==> config.mk <==
export PLATFORM = ihp-sg13g2
export DESIGN_NAME = skid_fifo_flat
export DESIGN_NICKNAME = d
export VERILOG_FILES = /design/src/rtl/skid_fifo_if.sv /design/src/rtl/skid_fifo.sv /design/src/flat_wrapper.sv
export SDC_FILE = /design/constraint.sdc
export NUM_CORES = 1
export LEC_CHECK = 0
export BUFFER_PORTS_ARGS = -buffer_cell sg13g2_buf_2
export CAP_MARGIN = 20
export CORE_MARGIN = 20
export CORE_UTILIZATION = 58
export DETAILED_ROUTE_END_ITERATION = 16
export GPL_ROUTABILITY_DRIVEN = 0
export GPL_TIMING_DRIVEN = 0
export PLACE_DENSITY = 0.82
export SETUP_SLACK_MARGIN = 0.02
export SLEW_MARGIN = 20
export SYNTH_ARGS = -nofsm -noshare
export SYNTH_HDL_FRONTEND = slang
export SYNTH_SLANG_ARGS = --single-unit
==> constraint.sdc <==
create_clock -name clk_i -period 1.45 [get_ports clk_i]
set_input_delay 0.0725 -clock clk_i [delete_from_list [all_inputs] [get_ports clk_i]]
set_output_delay 0.0725 -clock clk_i [all_outputs]
set_load 0.05 [all_outputs]
==> src/rtl/skid_fifo_if.sv <==
// Valid/ready stream bundle for skid_fifo: upstream (input_*) and downstream (output_*) handshakes.
// The slave modport is the buffer's view; the master modport is the surrounding pipeline's view.
interface skid_fifo_if #(
  parameter int unsigned WIDTH = 32
);
  logic             input_valid_i;
  logic             input_ready_o;
  logic [WIDTH-1:0] input_data_i;
  logic             output_valid_o;
  logic             output_ready_i;
  logic [WIDTH-1:0] output_data_o;

  modport slave (
    input  input_valid_i,
    input  input_data_i,
    input  output_ready_i,
    output input_ready_o,
    output output_valid_o,
    output output_data_o
  );

  modport master (
    output input_valid_i,
    output input_data_i,
    output output_ready_i,
    input  input_ready_o,
    input  output_valid_o,
    input  output_data_o
  );
endinterface

==> src/rtl/skid_fifo.sv <==
// Parametrised N-entry elastic buffer with fully registered ready/valid on both sides.
// Optional SKID_FIFO_LEVEL_EN adds registered level_o / almost_full_o outputs.
module skid_fifo #(
  parameter int unsigned WIDTH       = 32,
  parameter int unsigned DEPTH       = 4,
  parameter int unsigned AFULL_LEVEL = 3
) (
  input  logic                       clk_i,
  input  logic                       rst_ni,
  input  logic                       clear_i,
  skid_fifo_if.slave                 io
`ifdef SKID_FIFO_LEVEL_EN
  ,
  output logic [$clog2(DEPTH+1)-1:0] level_o,
  output logic                       almost_full_o
`endif
);

  localparam int unsigned PTR_W = (DEPTH > 1) ? $clog2(DEPTH) : 1;
  localparam int unsigned CNT_W = $clog2(DEPTH + 1);

  logic [WIDTH-1:0] mem_q [DEPTH];

  logic [PTR_W-1:0] wr_ptr_q, wr_ptr_d;
  logic [PTR_W-1:0] rd_ptr_q, rd_ptr_d;
  logic [CNT_W-1:0] count_q,  count_d;
  logic             in_ready_q,  in_ready_d;
  logic             out_valid_q, out_valid_d;
  logic             push, pop, mem_we;

  assign push = io.input_valid_i & in_ready_q;
  assign pop  = out_valid_q & io.output_ready_i;

  always_comb begin
    wr_ptr_d = wr_ptr_q;
    rd_ptr_d = rd_ptr_q;
    count_d  = count_q;
    mem_we   = 1'b0;
    if (clear_i) begin
      wr_ptr_d = '0;
      rd_ptr_d = '0;
      count_d  = '0;
    end else begin
      if (push) begin
        mem_we   = 1'b1;
        // explicit wrap keeps non-power-of-2 depths in range
        wr_ptr_d = (wr_ptr_q == PTR_W'(DEPTH - 1)) ? '0 : wr_ptr_q + PTR_W'(1);
      end
      if (pop) begin
        rd_ptr_d = (rd_ptr_q == PTR_W'(DEPTH - 1)) ? '0 : rd_ptr_q + PTR_W'(1);
      end
      count_d = count_q + CNT_W'(push) - CNT_W'(pop);
    end
    in_ready_d  = (32'(count_d) < DEPTH);
    out_valid_d = (count_d != '0);
  end

  always_ff @(posedge clk_i or negedge rst_ni) begin
    if (!rst_ni) begin
      wr_ptr_q    <= '0;
      rd_ptr_q    <= '0;
      count_q     <= '0;
      in_ready_q  <= 1'b0;
      out_valid_q <= 1'b0;
    end else begin
      wr_ptr_q    <= wr_ptr_d;
      rd_ptr_q    <= rd_ptr_d;
      count_q     <= count_d;
      in_ready_q  <= in_ready_d;
      out_valid_q <= out_valid_d;
    end
  end

  // Storage is deliberately left out of reset.
  always_ff @(posedge clk_i) begin
    if (mem_we) begin
      mem_q[wr_ptr_q] <= io.input_data_i;
    end
  end

  assign io.input_ready_o  = in_ready_q;
  assign io.output_valid_o = out_valid_q;
  assign io.output_data_o  = mem_q[rd_ptr_q];

`ifdef SKID_FIFO_LEVEL_EN
  logic [CNT_W-1:0] level_q;
  logic             almost_full_q, almost_full_d;

  assign almost_full_d = (32'(count_d) >= AFULL_LEVEL);

  always_ff @(posedge clk_i or negedge rst_ni) begin
    if (!rst_ni) begin
      level_q       <= '0;
      almost_full_q <= 1'b0;
    end else begin
      level_q       <= count_d;
      almost_full_q <= almost_full_d;
    end
  end

  assign level_o       = level_q;
  assign almost_full_o = almost_full_q;
`endif

  a_no_push_full: assert property (@(posedge clk_i) disable iff (!rst_ni)
    !(push && (32'(count_q) == DEPTH)));
  a_no_pop_empty: assert property (@(posedge clk_i) disable iff (!rst_ni)
    !(pop && (count_q == '0)));
  a_params: assert property (@(posedge clk_i)
    (DEPTH >= 2) && (AFULL_LEVEL >= 1) && (AFULL_LEVEL <= DEPTH));

endmodule

==> src/flat_wrapper.sv <==
// flat-port wrapper written by rule: the top's interface ports become plain ports
module skid_fifo_flat 
#(
  parameter int unsigned WIDTH       = 32,
  parameter int unsigned DEPTH       = 4,
  parameter int unsigned AFULL_LEVEL = 3
)
  (clk_i, rst_ni, clear_i, io_input_valid_i, io_input_data_i, io_output_ready_i, io_input_ready_o, io_output_valid_o, io_output_data_o);
  skid_fifo_if #(.WIDTH(WIDTH)) io_i ();
  input  logic clk_i;
  input  logic rst_ni;
  input  logic clear_i;
  input wire logic [$bits(io_i.input_valid_i)-1:0] io_input_valid_i;
  input wire logic [$bits(io_i.input_data_i)-1:0] io_input_data_i;
  input wire logic [$bits(io_i.output_ready_i)-1:0] io_output_ready_i;
  output wire logic [$bits(io_i.input_ready_o)-1:0] io_input_ready_o;
  output wire logic [$bits(io_i.output_valid_o)-1:0] io_output_valid_o;
  output wire logic [$bits(io_i.output_data_o)-1:0] io_output_data_o;
  assign io_i.input_valid_i = io_input_valid_i;
  assign io_i.input_data_i = io_input_data_i;
  assign io_i.output_ready_i = io_output_ready_i;
  assign io_input_ready_o = io_i.input_ready_o;
  assign io_output_valid_o = io_i.output_valid_o;
  assign io_output_data_o = io_i.output_data_o;
  skid_fifo #(.WIDTH(WIDTH), .DEPTH(DEPTH), .AFULL_LEVEL(AFULL_LEVEL)) u_core (.clk_i(clk_i), .rst_ni(rst_ni), .clear_i(clear_i), .io(io_i));
endmodule
==> impl_metrics.ini, run 1 <==
[placed_design]
place_ws_ns = -0.135
dp_cells = 584
placed_cell_area_um2 = 12900
dp.final_hpwl_mm = 13.9
port_buffers = 69

[sta]
setup_viol = 0
fin_ws_ns = 0.0958
rsz0062_at_grt = no
finClkSkew_ns = 0.00469
slew_headroom = 0.882
max_freq_mhz = 738
drv_fanout = 1
tightest_slew_ns = 0.295
hold_viol = 0
final_max_slew_viol_count = 0
post-route-period-util = 0.934
min_period_ns = 1.35

[grt]
track_usage = 0.0887
grt_max_degree = 17
grt_pass1_wl_mm = 31.0
grt_antenna_before_repair = 0
grt.overflow.total = 0
grt_pass1_vias = 4247

[synth]
netlist.area_leader.share = 0.599
synth.most_common_cell = dfrbpq_1
ys.flop_type = dfrbpq_1
synth_area_leader_cell = dfrbpq_1
ys.warnings.count = 1
synth-seq-cells = 137
yosysUniqueCellTypes = 29
ys_top_cells_by_count = dfrbpq_1 (137), mux2_1 (123), mux4_1 (32)
synth_area_leaders = dfrbpq_1 (60%), mux2_1 (20%), mux4_1 (11%)
synthCells = 368
syn_area_um2 = 11200
yosysSeqAreaShare = 0.599
synth_area_per_cell_um2 = 30.4

[cts]
clk_path_buf_depth = 3
cts_htree_levels = 5
cts_buffers = 49
tritoncts = done
clkLatencyLatePin_ns = 0.36
clkSlewWorstSetupHoldPaths_ns = 0.02
cts_sinks = 137
clock-root-buffer = buf_8

[job]
cap_viol_max_count = 0

[floorplanning]
ioPinCount = 71
rows = 36
dieArea_um2 = 32000
die_h_um = 179
initial_core_util = 0.593
core_area_um2 = 18900
chipWidth_um = 179
tap_cells = 0

[pwr]
power.leakage_nw = 380
ir_drop_mv = 5.99
power_mw = 15.3
power_frac_seq = 0.491
combPwrFrac = 0.205
p_sw_frac = 0.217
intPower_mw = 12.0
p_per_area_nw_per_um2 = 999
clkPwrFrac = 0.303
switchingPower_mw = 3.33

[drt]
drt_pass1_iterations = 4
totalWireLength_mm = 20.6
post_drt_wl_per_cell_um = 30.2
antenna_left = 0
via_count = 3833
avgViaCountPerCell = 5.63
drt_iter0_markers = 118
drc = 0

[layout]
fillerInstances = 588
multi_input_area_um2 = 4020
insertedDiodeCount = 0
layout.area.seq_um2 = 6710
finish.instance_area_um2 = 15300
drive_above_1_share = 0.248
stdcell_count = 681
area_delta_synth_final_pct = 37.1
num-nets-final = 711

[critical_path]
critical_path.startpoint_type = flop
reg2reg_setup_slack_ns = 0.1
cpPeakStageDelay_ns = 0.26
cp.arrival_ns = 1.28
critPathRequiredTime_ns = 1.38
crit_chain = buf_4 > buf_8 > buf_8 > mux4_1 > buf_4
cp-end-kind = output port
crit_type = reg2out
cp_max_fo = 8
crit_slowest_cell = mux4_1

[hold_path]
hold_path.class = in2reg

[outcome]
violations = max-fanout violations
status = finished with violations
==> critical path, delay by kind of cell (launching register included) <==
| family | cells | cell delay (ns) |
|---|---|---|
| buffers and inverters | 4 | 0.49 |
| flip-flops | 1 | 0.17 |
| multiplexers | 1 | 0.26 |
==> per-layer routing <==
| metal | share of wire | track usage | wire, um | up-vias |
|---|---|---|---|---|
| Metal1 | - | - | - | 2004 |
| Metal2 | 0.59 | 0.238 | 12200 | 1787 |
| Metal3 | 0.40 | 0.129 | 8260 | 38 |
| Metal4 | 0.0074 | 0 | 152 | 4 |
| Metal5 | 0.00049 | 0 | 10 | - |
==> repair_timing <==
item | CTS | global route
endpoints found under the hold margin | 131 | 0
setup buffers | 5 | 0
endpoints found under the setup margin | 124 | 40
hold buffers | 35 | 0
resized for setup | 22 | 29
pin swaps | 4 | 0
==> worst paths after layout <==
kind                                         start                    to  cells after the start
min                               io_input_valid_i    u_core.wr_ptr_q[1]                      4
max                             u_core.rd_ptr_q[0]  io_output_data_o[28]                      5
max in group asynchronous                   rst_ni    u_core.wr_ptr_q[1]                      3
min in group asynchronous                   rst_ni    u_core.rd_ptr_q[1]                      2
max reg2reg                u_core.io.input_ready_o    u_core.mem_q[3][1]                      6
min reg2reg                    u_core.mem_q[2][12]   u_core.mem_q[2][12]                      1
==> logic make-up after synthesis <==
family / share of synthesized area
mux: 0.322
flops: 0.599
buf+inv: 0.0405
simple gates: 0.0264
compound gates: 0.00405
xor+xnor: 0.00648
other cells: 0.000648
==> state kept, by name (all words and copies together), names as in the netlist <==
signal,flops
u_core.io.output_valid_o,1
u_core.rd_ptr_q,2
u_core.mem_q,128
u_core.io.input_ready_o,1
u_core.count_q,3
u_core.wr_ptr_q,2
==> cell type report <==
cell class              count  area share
plain buffers              26      0.0306
clock buffers              49      0.0980
clock inverters             9     0.00319
inverters                   3     0.00201
multi-input cells         200       0.262
flip-flops and latches    137       0.437
tie cells                 128      0.0605
repair buffers            129       0.106
==> placed cells by master, fill, tap and decap left out, types with 2 or more instances in the layout <==
cell and n:
and2_1 3, nor3_1 2, buf_4 27, tiehi 128, buf_8 55, dfrbpq_1 137
buf_2 56, nor2_1 6, nor4_2 4, nand3_1 2, buf_1 15, buf_16 16
inv_1 10, mux2_2 8, dlygate4sd3_1 35, xnor2_1 3, xor2_1 2, a21oi_1 4
mux4_1 32, mux2_1 123, nor2b_1 2, nor4_1 2
==> power by group through the flow <==
stage / logic (mW) / registers, mW / clock network [mW]
after global placement: 2.79 / 7.48 / 0
after detailed placement: 2.87 / 7.55 / 0
after floorplan: 2.25 / 7.39 / 0
final: 3.15 / 7.54 / 4.65
after CTS: 3.01 / 7.53 / 4.68
after global routing: 3.33 / 7.64 / 4.87
==> stage by stage <==
step,hold slack [ns],setup TNS [ns],utilization
after floorplan,0.170,0,-
after global placement,0.286,0,0.675
after detailed placement,0.247,-8.26,0.683
after CTS,0.0456,0,0.805
after global routing,0.0590,0,0.813
final,0.0645,0,0.813
No activity file was read; power rests on OpenSTA's default activity.
==> run 2: changes to the inputs <==
--- a/config.mk
+++ b/config.mk
@@ -13,7 +13,7 @@
 export GPL_ROUTABILITY_DRIVEN = 0
 export GPL_TIMING_DRIVEN = 0
 export PLACE_DENSITY = 0.82
-export SETUP_SLACK_MARGIN = 0.02
+export SETUP_SLACK_MARGIN = 0.2
 export SLEW_MARGIN = 20
 export SYNTH_ARGS = -nofsm -noshare
 export SYNTH_HDL_FRONTEND = slang
==> run 2 against run 1 <==
The flow still finishes with violations (max-fanout violations). Fmax grew 5.7%. Via count grew 5.6%. Combinational power grew 12%. Sequential share of layout area shrank 1.8 points. Total power grew 3.0%. Count of clock-buffer cells in the layout is the same. Register-to-register slack gained 0.07 ns. Setup slack gained 0.074 ns. Sequential power grew 0.5%. Die area is the same. Flip-flop and latch count is the same. Non-clock buffer count grew 18. Largest power group unchanged.
==> impl_metrics.ini, run 2 (same netlist as run 1, synthesis figures left out) <==
[drt]
drt_iter0_markers = 112
totalWireLength_mm = 22.9
via_count = 4048
drt_pass1_iterations = 4
antenna_left = 0
avgViaCountPerCell = 5.79
drc = 0
post_drt_wl_per_cell_um = 32.7

[pwr]
p_per_area_nw_per_um2 = 986
combPwrFrac = 0.223
p_sw_frac = 0.222
switchingPower_mw = 3.51
intPower_mw = 12.3
power.leakage_nw = 364
clkPwrFrac = 0.297
ir_drop_mv = 6.75
power_mw = 15.8
power_frac_seq = 0.480

[layout]
insertedDiodeCount = 0
drive_above_1_share = 0.263
stdcell_count = 699
area_delta_synth_final_pct = 43.0
final_cell_mix = dfrbpq_1 (136), tiehi (128), mux2_1 (123)
finish.instance_area_um2 = 16000
final_util = 0.848
final_common_cell = dfrbpq_1
largest_reg_flops = 128
num-nets-final = 729
largest-register = u_core.mem_q
top_regs = u_core.mem_q x128, u_core.count_q x3

[critical_path]
crit_type = reg2reg
cp_max_fo = 8
cp.arrival_ns = 1.52
critPathRequiredTime_ns = 1.69
critical_path.startpoint_type = flop
cp-end-kind = flop

[sta]
drv_fanout = 1
fin_ws_ns = 0.169
post-route-period-util = 0.883
slew_headroom = 0.911
finClkSkew_ns = 0.00729
setup_viol = 0
max_freq_mhz = 781
rsz0062_at_grt = yes
tightest_slew_ns = 0.224
hold_viol = 0
final_max_slew_viol_count = 0
timing.hold.ws_ns = 0.145
min_period_ns = 1.28
finalSetupTns_ns = 0

[grt]
track_usage = 0.0969
grt_pass1_wl_mm = 33.8
grt_antenna_before_repair = 0
grt_pass1_vias = 4443
grt.overflow.total = 0
grt_max_degree = 17

[floorplanning]
dieArea_um2 = 32000
chipWidth_um = 179
rows = 36
ioPinCount = 71
initial_core_util = 0.593
tap_cells = 0
core_area_um2 = 18900
die_h_um = 179

[cts]
tritoncts = done
clk_path_buf_depth = 3
cts_buffers = 49
clkSlewWorstSetupHoldPaths_ns = 0.03
clock-root-buffer = buf_8
clkLatencyLatePin_ns = 0.37
cts_htree_levels = 5
cts_sinks = 137

[placed_design]
dp.final_hpwl_mm = 13.9
place_ws_ns = -0.135
dp_cells = 584
placed_cell_area_um2 = 12900
port_buffers = 69

[outcome]
status = finished with violations
violations = max-fanout violations

[hold_path]
hold_path.class = in2reg

[job]
cap_viol_max_count = 0
-- run 2: cell types whose count changed in the layout (fill, tap and decap cells not counted), sizes merged --
cell | previous run | this run
buf | 169 | 187
-- run 2: power by group through the flow --
stage               logic [mW]  clock network (mW)  registers [mW]
global route              3.70                4.89            7.67
detailed placement        2.87                   0            7.55
finish                    3.52                4.69            7.58
floorplan                 2.25                   0            7.39
CTS                       3.34                4.68            7.52
global placement          2.79                   0            7.48
-- run 2: path summary, 6_finish.rpt --
check,start,end,slack [ns],depth (start not counted)
min in group asynchronous,rst_ni,u_core.rd_ptr_q[1],0.25,2
worst max-delay path,u_core.io.input_ready_o,u_core.mem_q[3][29],0.17,7
worst max register to register,u_core.io.input_ready_o,u_core.mem_q[3][29],0.17,7
worst min-delay path,io_input_valid_i,u_core.wr_ptr_q[1],0.15,5
max in group asynchronous,rst_ni,u_core.wr_ptr_q[1],0.92,3
worst min register to register,u_core.mem_q[0][1],u_core.mem_q[0][1],0.32,1
-- run 2: cell type report --
class | instances | area (um^2)
Sequential cell | 137 | 6710
Buffer | 27 | 602
Timing Repair Buffer | 146 | 2160
Tie cell | 128 | 929
Multi-Input combinational cell | 200 | 4020
Inverter | 3 | 30.8
Clock inverter | 9 | 49.0
Clock buffer | 49 | 1500
Fill cell | 514 | 2860
-- run 2: layer usage --
metal / global-route usage / routed length [um] / vias to the layer above
Metal2: 0.262 / 13700 / 1954
Metal1: - / - / 2047
Metal5: 0 / 0 / -
Metal3: 0.139 / 8950 / 47
Metal4: 0 / 202 / 0
-- run 2: timing repair --
item                       CTS  global route
pin swaps                    4             3
hold endpoints to repair   131             0
setup buffers               12            10
hold buffers                35             0
setup endpoints to repair  128           128
gates resized for setup     78            31
-- run 2: critical path, cell delays in order, from the launching register on --
cell      delay [ns]
dfrbpq_2        0.20
nand2_2         0.10
buf_1           0.11
nor4_2          0.19
buf_8           0.15
buf_8           0.08
buf_4           0.14
mux2_1          0.19
==> run 3: changes to the inputs <==
--- a/config.mk
+++ b/config.mk
@@ -7,12 +7,14 @@
 export LEC_CHECK = 0
 export BUFFER_PORTS_ARGS = -buffer_cell sg13g2_buf_2
 export CAP_MARGIN = 20
+export CELL_PAD_IN_SITES_DETAIL_PLACEMENT = 0
+export CELL_PAD_IN_SITES_GLOBAL_PLACEMENT = 1
 export CORE_MARGIN = 20
-export CORE_UTILIZATION = 58
+export CORE_UTILIZATION = 51
 export DETAILED_ROUTE_END_ITERATION = 16
 export GPL_ROUTABILITY_DRIVEN = 0
 export GPL_TIMING_DRIVEN = 0
-export PLACE_DENSITY = 0.82
+export PLACE_DENSITY_LB_ADDON = 0.1
 export SETUP_SLACK_MARGIN = 0.2
 export SLEW_MARGIN = 20
 export SYNTH_ARGS = -nofsm -noshare
==> run 3 against run 2 <==
The flow still finishes with violations (max-fanout violations). Setup slack better by 0.0043 ns. Total power is 1.2% lower. Critical path depth is 2 lower. Sequential share of layout area is 0.19 points higher. Non-clock buffer count is 6 lower. Register-to-register slack better by 0.08 ns. Routed wire length is 12% lower.
==> impl_metrics.ini, run 3 (same netlist as run 1, synthesis figures left out) <==
[outcome]
status = finished with violations
violations = max-fanout violations

[job]
cap_viol_max_count = 0

[layout]
largest-register = u_core.mem_q
top_regs = u_core.mem_q x128, u_core.count_q x3
stdcell_count = 693
area_delta_synth_final_pct = 42.4
insertedDiodeCount = 0
fillerInstances = 786
largest_reg_flops = 128
finish.instance_area_um2 = 15900
final_common_cell = dfrbpq_1
final_cell_mix = dfrbpq_1 (136), tiehi (128), mux2_1 (123)
num-nets-final = 723
drive_above_1_share = 0.264

[cts]
cts_buffers = 49
clkSlewWorstSetupHoldPaths_ns = 0.03
cts_htree_levels = 5
clock-root-buffer = buf_8
clk_path_buf_depth = 3
clkLatencyLatePin_ns = 0.37
tritoncts = done
cts_sinks = 137

[pwr]
p_per_area_nw_per_um2 = 979
ir_drop_mv = 9.63
power.leakage_nw = 501

[placed_design]
dp_cells = 584
port_buffers = 69
placed_cell_area_um2 = 12900
dp.final_hpwl_mm = 14.3

[floorplanning]
chipWidth_um = 188
tap_cells = 0
rows = 38
dieArea_um2 = 35400
initial_core_util = 0.527
core_area_um2 = 21200
die_h_um = 188
ioPinCount = 71

[critical_path]
critical_path.startpoint_type = flop
cp-end-kind = output port
crit_type = reg2out
cp.arrival_ns = 1.20
cp_max_fo = 8
critPathRequiredTime_ns = 1.38

[drt]
via_count = 3783
drc = 0
drt_pass1_iterations = 4
avgViaCountPerCell = 5.46
antenna_left = 0
post_drt_wl_per_cell_um = 29.2
drt_iter0_markers = 114
totalWireLength_mm = 20.2

[sta]
post-route-period-util = 0.880
setup_viol = 0
timing.hold.ws_ns = 0.0451
rsz0062_at_grt = yes
finClkSkew_ns = 0.00388
max_freq_mhz = 783
tightest_slew_ns = 0.240
min_period_ns = 1.28
hold_viol = 0
slew_headroom = 0.904
final_max_slew_viol_count = 0
drv_fanout = 1

[grt]
grt_max_degree = 17
grt.overflow.total = 0
grt_antenna_before_repair = 0
grt_pass1_wl_mm = 31.3
track_usage = 0.0794
grt_pass1_vias = 4353

[hold_path]
hold_path.class = in2reg
## run 3: cell types whose count changed in the layout (fill, tap and decap cells not counted)
cell,delta
buf_4,-1
buf_1,-5
buf_8,+1
buf_16,-1
## run 3: metal layers
layer | wire, um | GRT usage | up-vias
Metal4 | 125 | 0 | 0
Metal3 | 8750 | 0.126 | 34
Metal1 | - | - | 2029
Metal2 | 11300 | 0.200 | 1720
Metal5 | 0 | 0 | -
## run 3: report_power, final
part | internal [mW] | total (mW) | switching [mW]
clock network | 3.28 | 4.65 | 1.37
registers | 7.04 | 7.52 | 0.476
logic | 1.94 | 3.43 | 1.49
total | 12.3 | 15.6 | 3.33
## run 3: worst max-delay path: stages, from the launching register on
cell	delay, ns
dfrbpq_2	0.19
buf_8	0.09
buf_16	0.08
buf_16	0.08
mux4_1	0.28
buf_8	0.12
## run 3: layout make-up
cell class | instances | area (um^2) | share of cell area
Tie cell | 128 | 929 | 0.0583
Clock buffer | 49 | 1500 | 0.0944
Clock inverter | 9 | 49.0 | 0.00307
Buffer | 27 | 611 | 0.0384
Multi-Input combinational cell | 200 | 4020 | 0.252
Sequential cell | 137 | 6710 | 0.421
Inverter | 3 | 30.8 | 0.00193
Timing Repair Buffer | 140 | 2080 | 0.130
## run 3: stage by stage
step                utilization  power [mW]  setup TNS (ns)  setup slack [ns]
global route              0.751        16.1               0             0.122
global placement          0.600        10.3               0             0.220
CTS                       0.743        15.6               0             0.152
detailed placement        0.607        10.4           -7.73            -0.141
finish                    0.751        15.6               0             0.174
floorplan                     -        9.63               0             0.224
## run 3: final timing paths
path / slack (ns) / end / from / cells past startpoint
max in group asynchronous: 0.91 / u_core.wr_ptr_q[0] / rst_ni / 3
setup / recovery: 0.17 / io_output_data_o[0] / u_core.rd_ptr_q[0] / 5
hold reg to reg: 0.31 / u_core.mem_q[1][10] / u_core.mem_q[1][10] / 1
setup reg to reg: 0.25 / u_core.mem_q[0][7] / u_core.io.input_ready_o / 6
hold / removal: 0.05 / u_core.wr_ptr_q[1] / io_input_valid_i / 4
min in group asynchronous: 0.24 / u_core.wr_ptr_q[1] / rst_ni / 2
## run 3: repair_timing
item | 4_1_cts | 5_1_grt
hold buffers | 35 | 0
resized for setup | 87 | 22
hold endpoints to repair | 131 | 0
endpoints found under the setup margin | 132 | 108
pin swaps | 4 | 1
setup buffers | 16 | 0
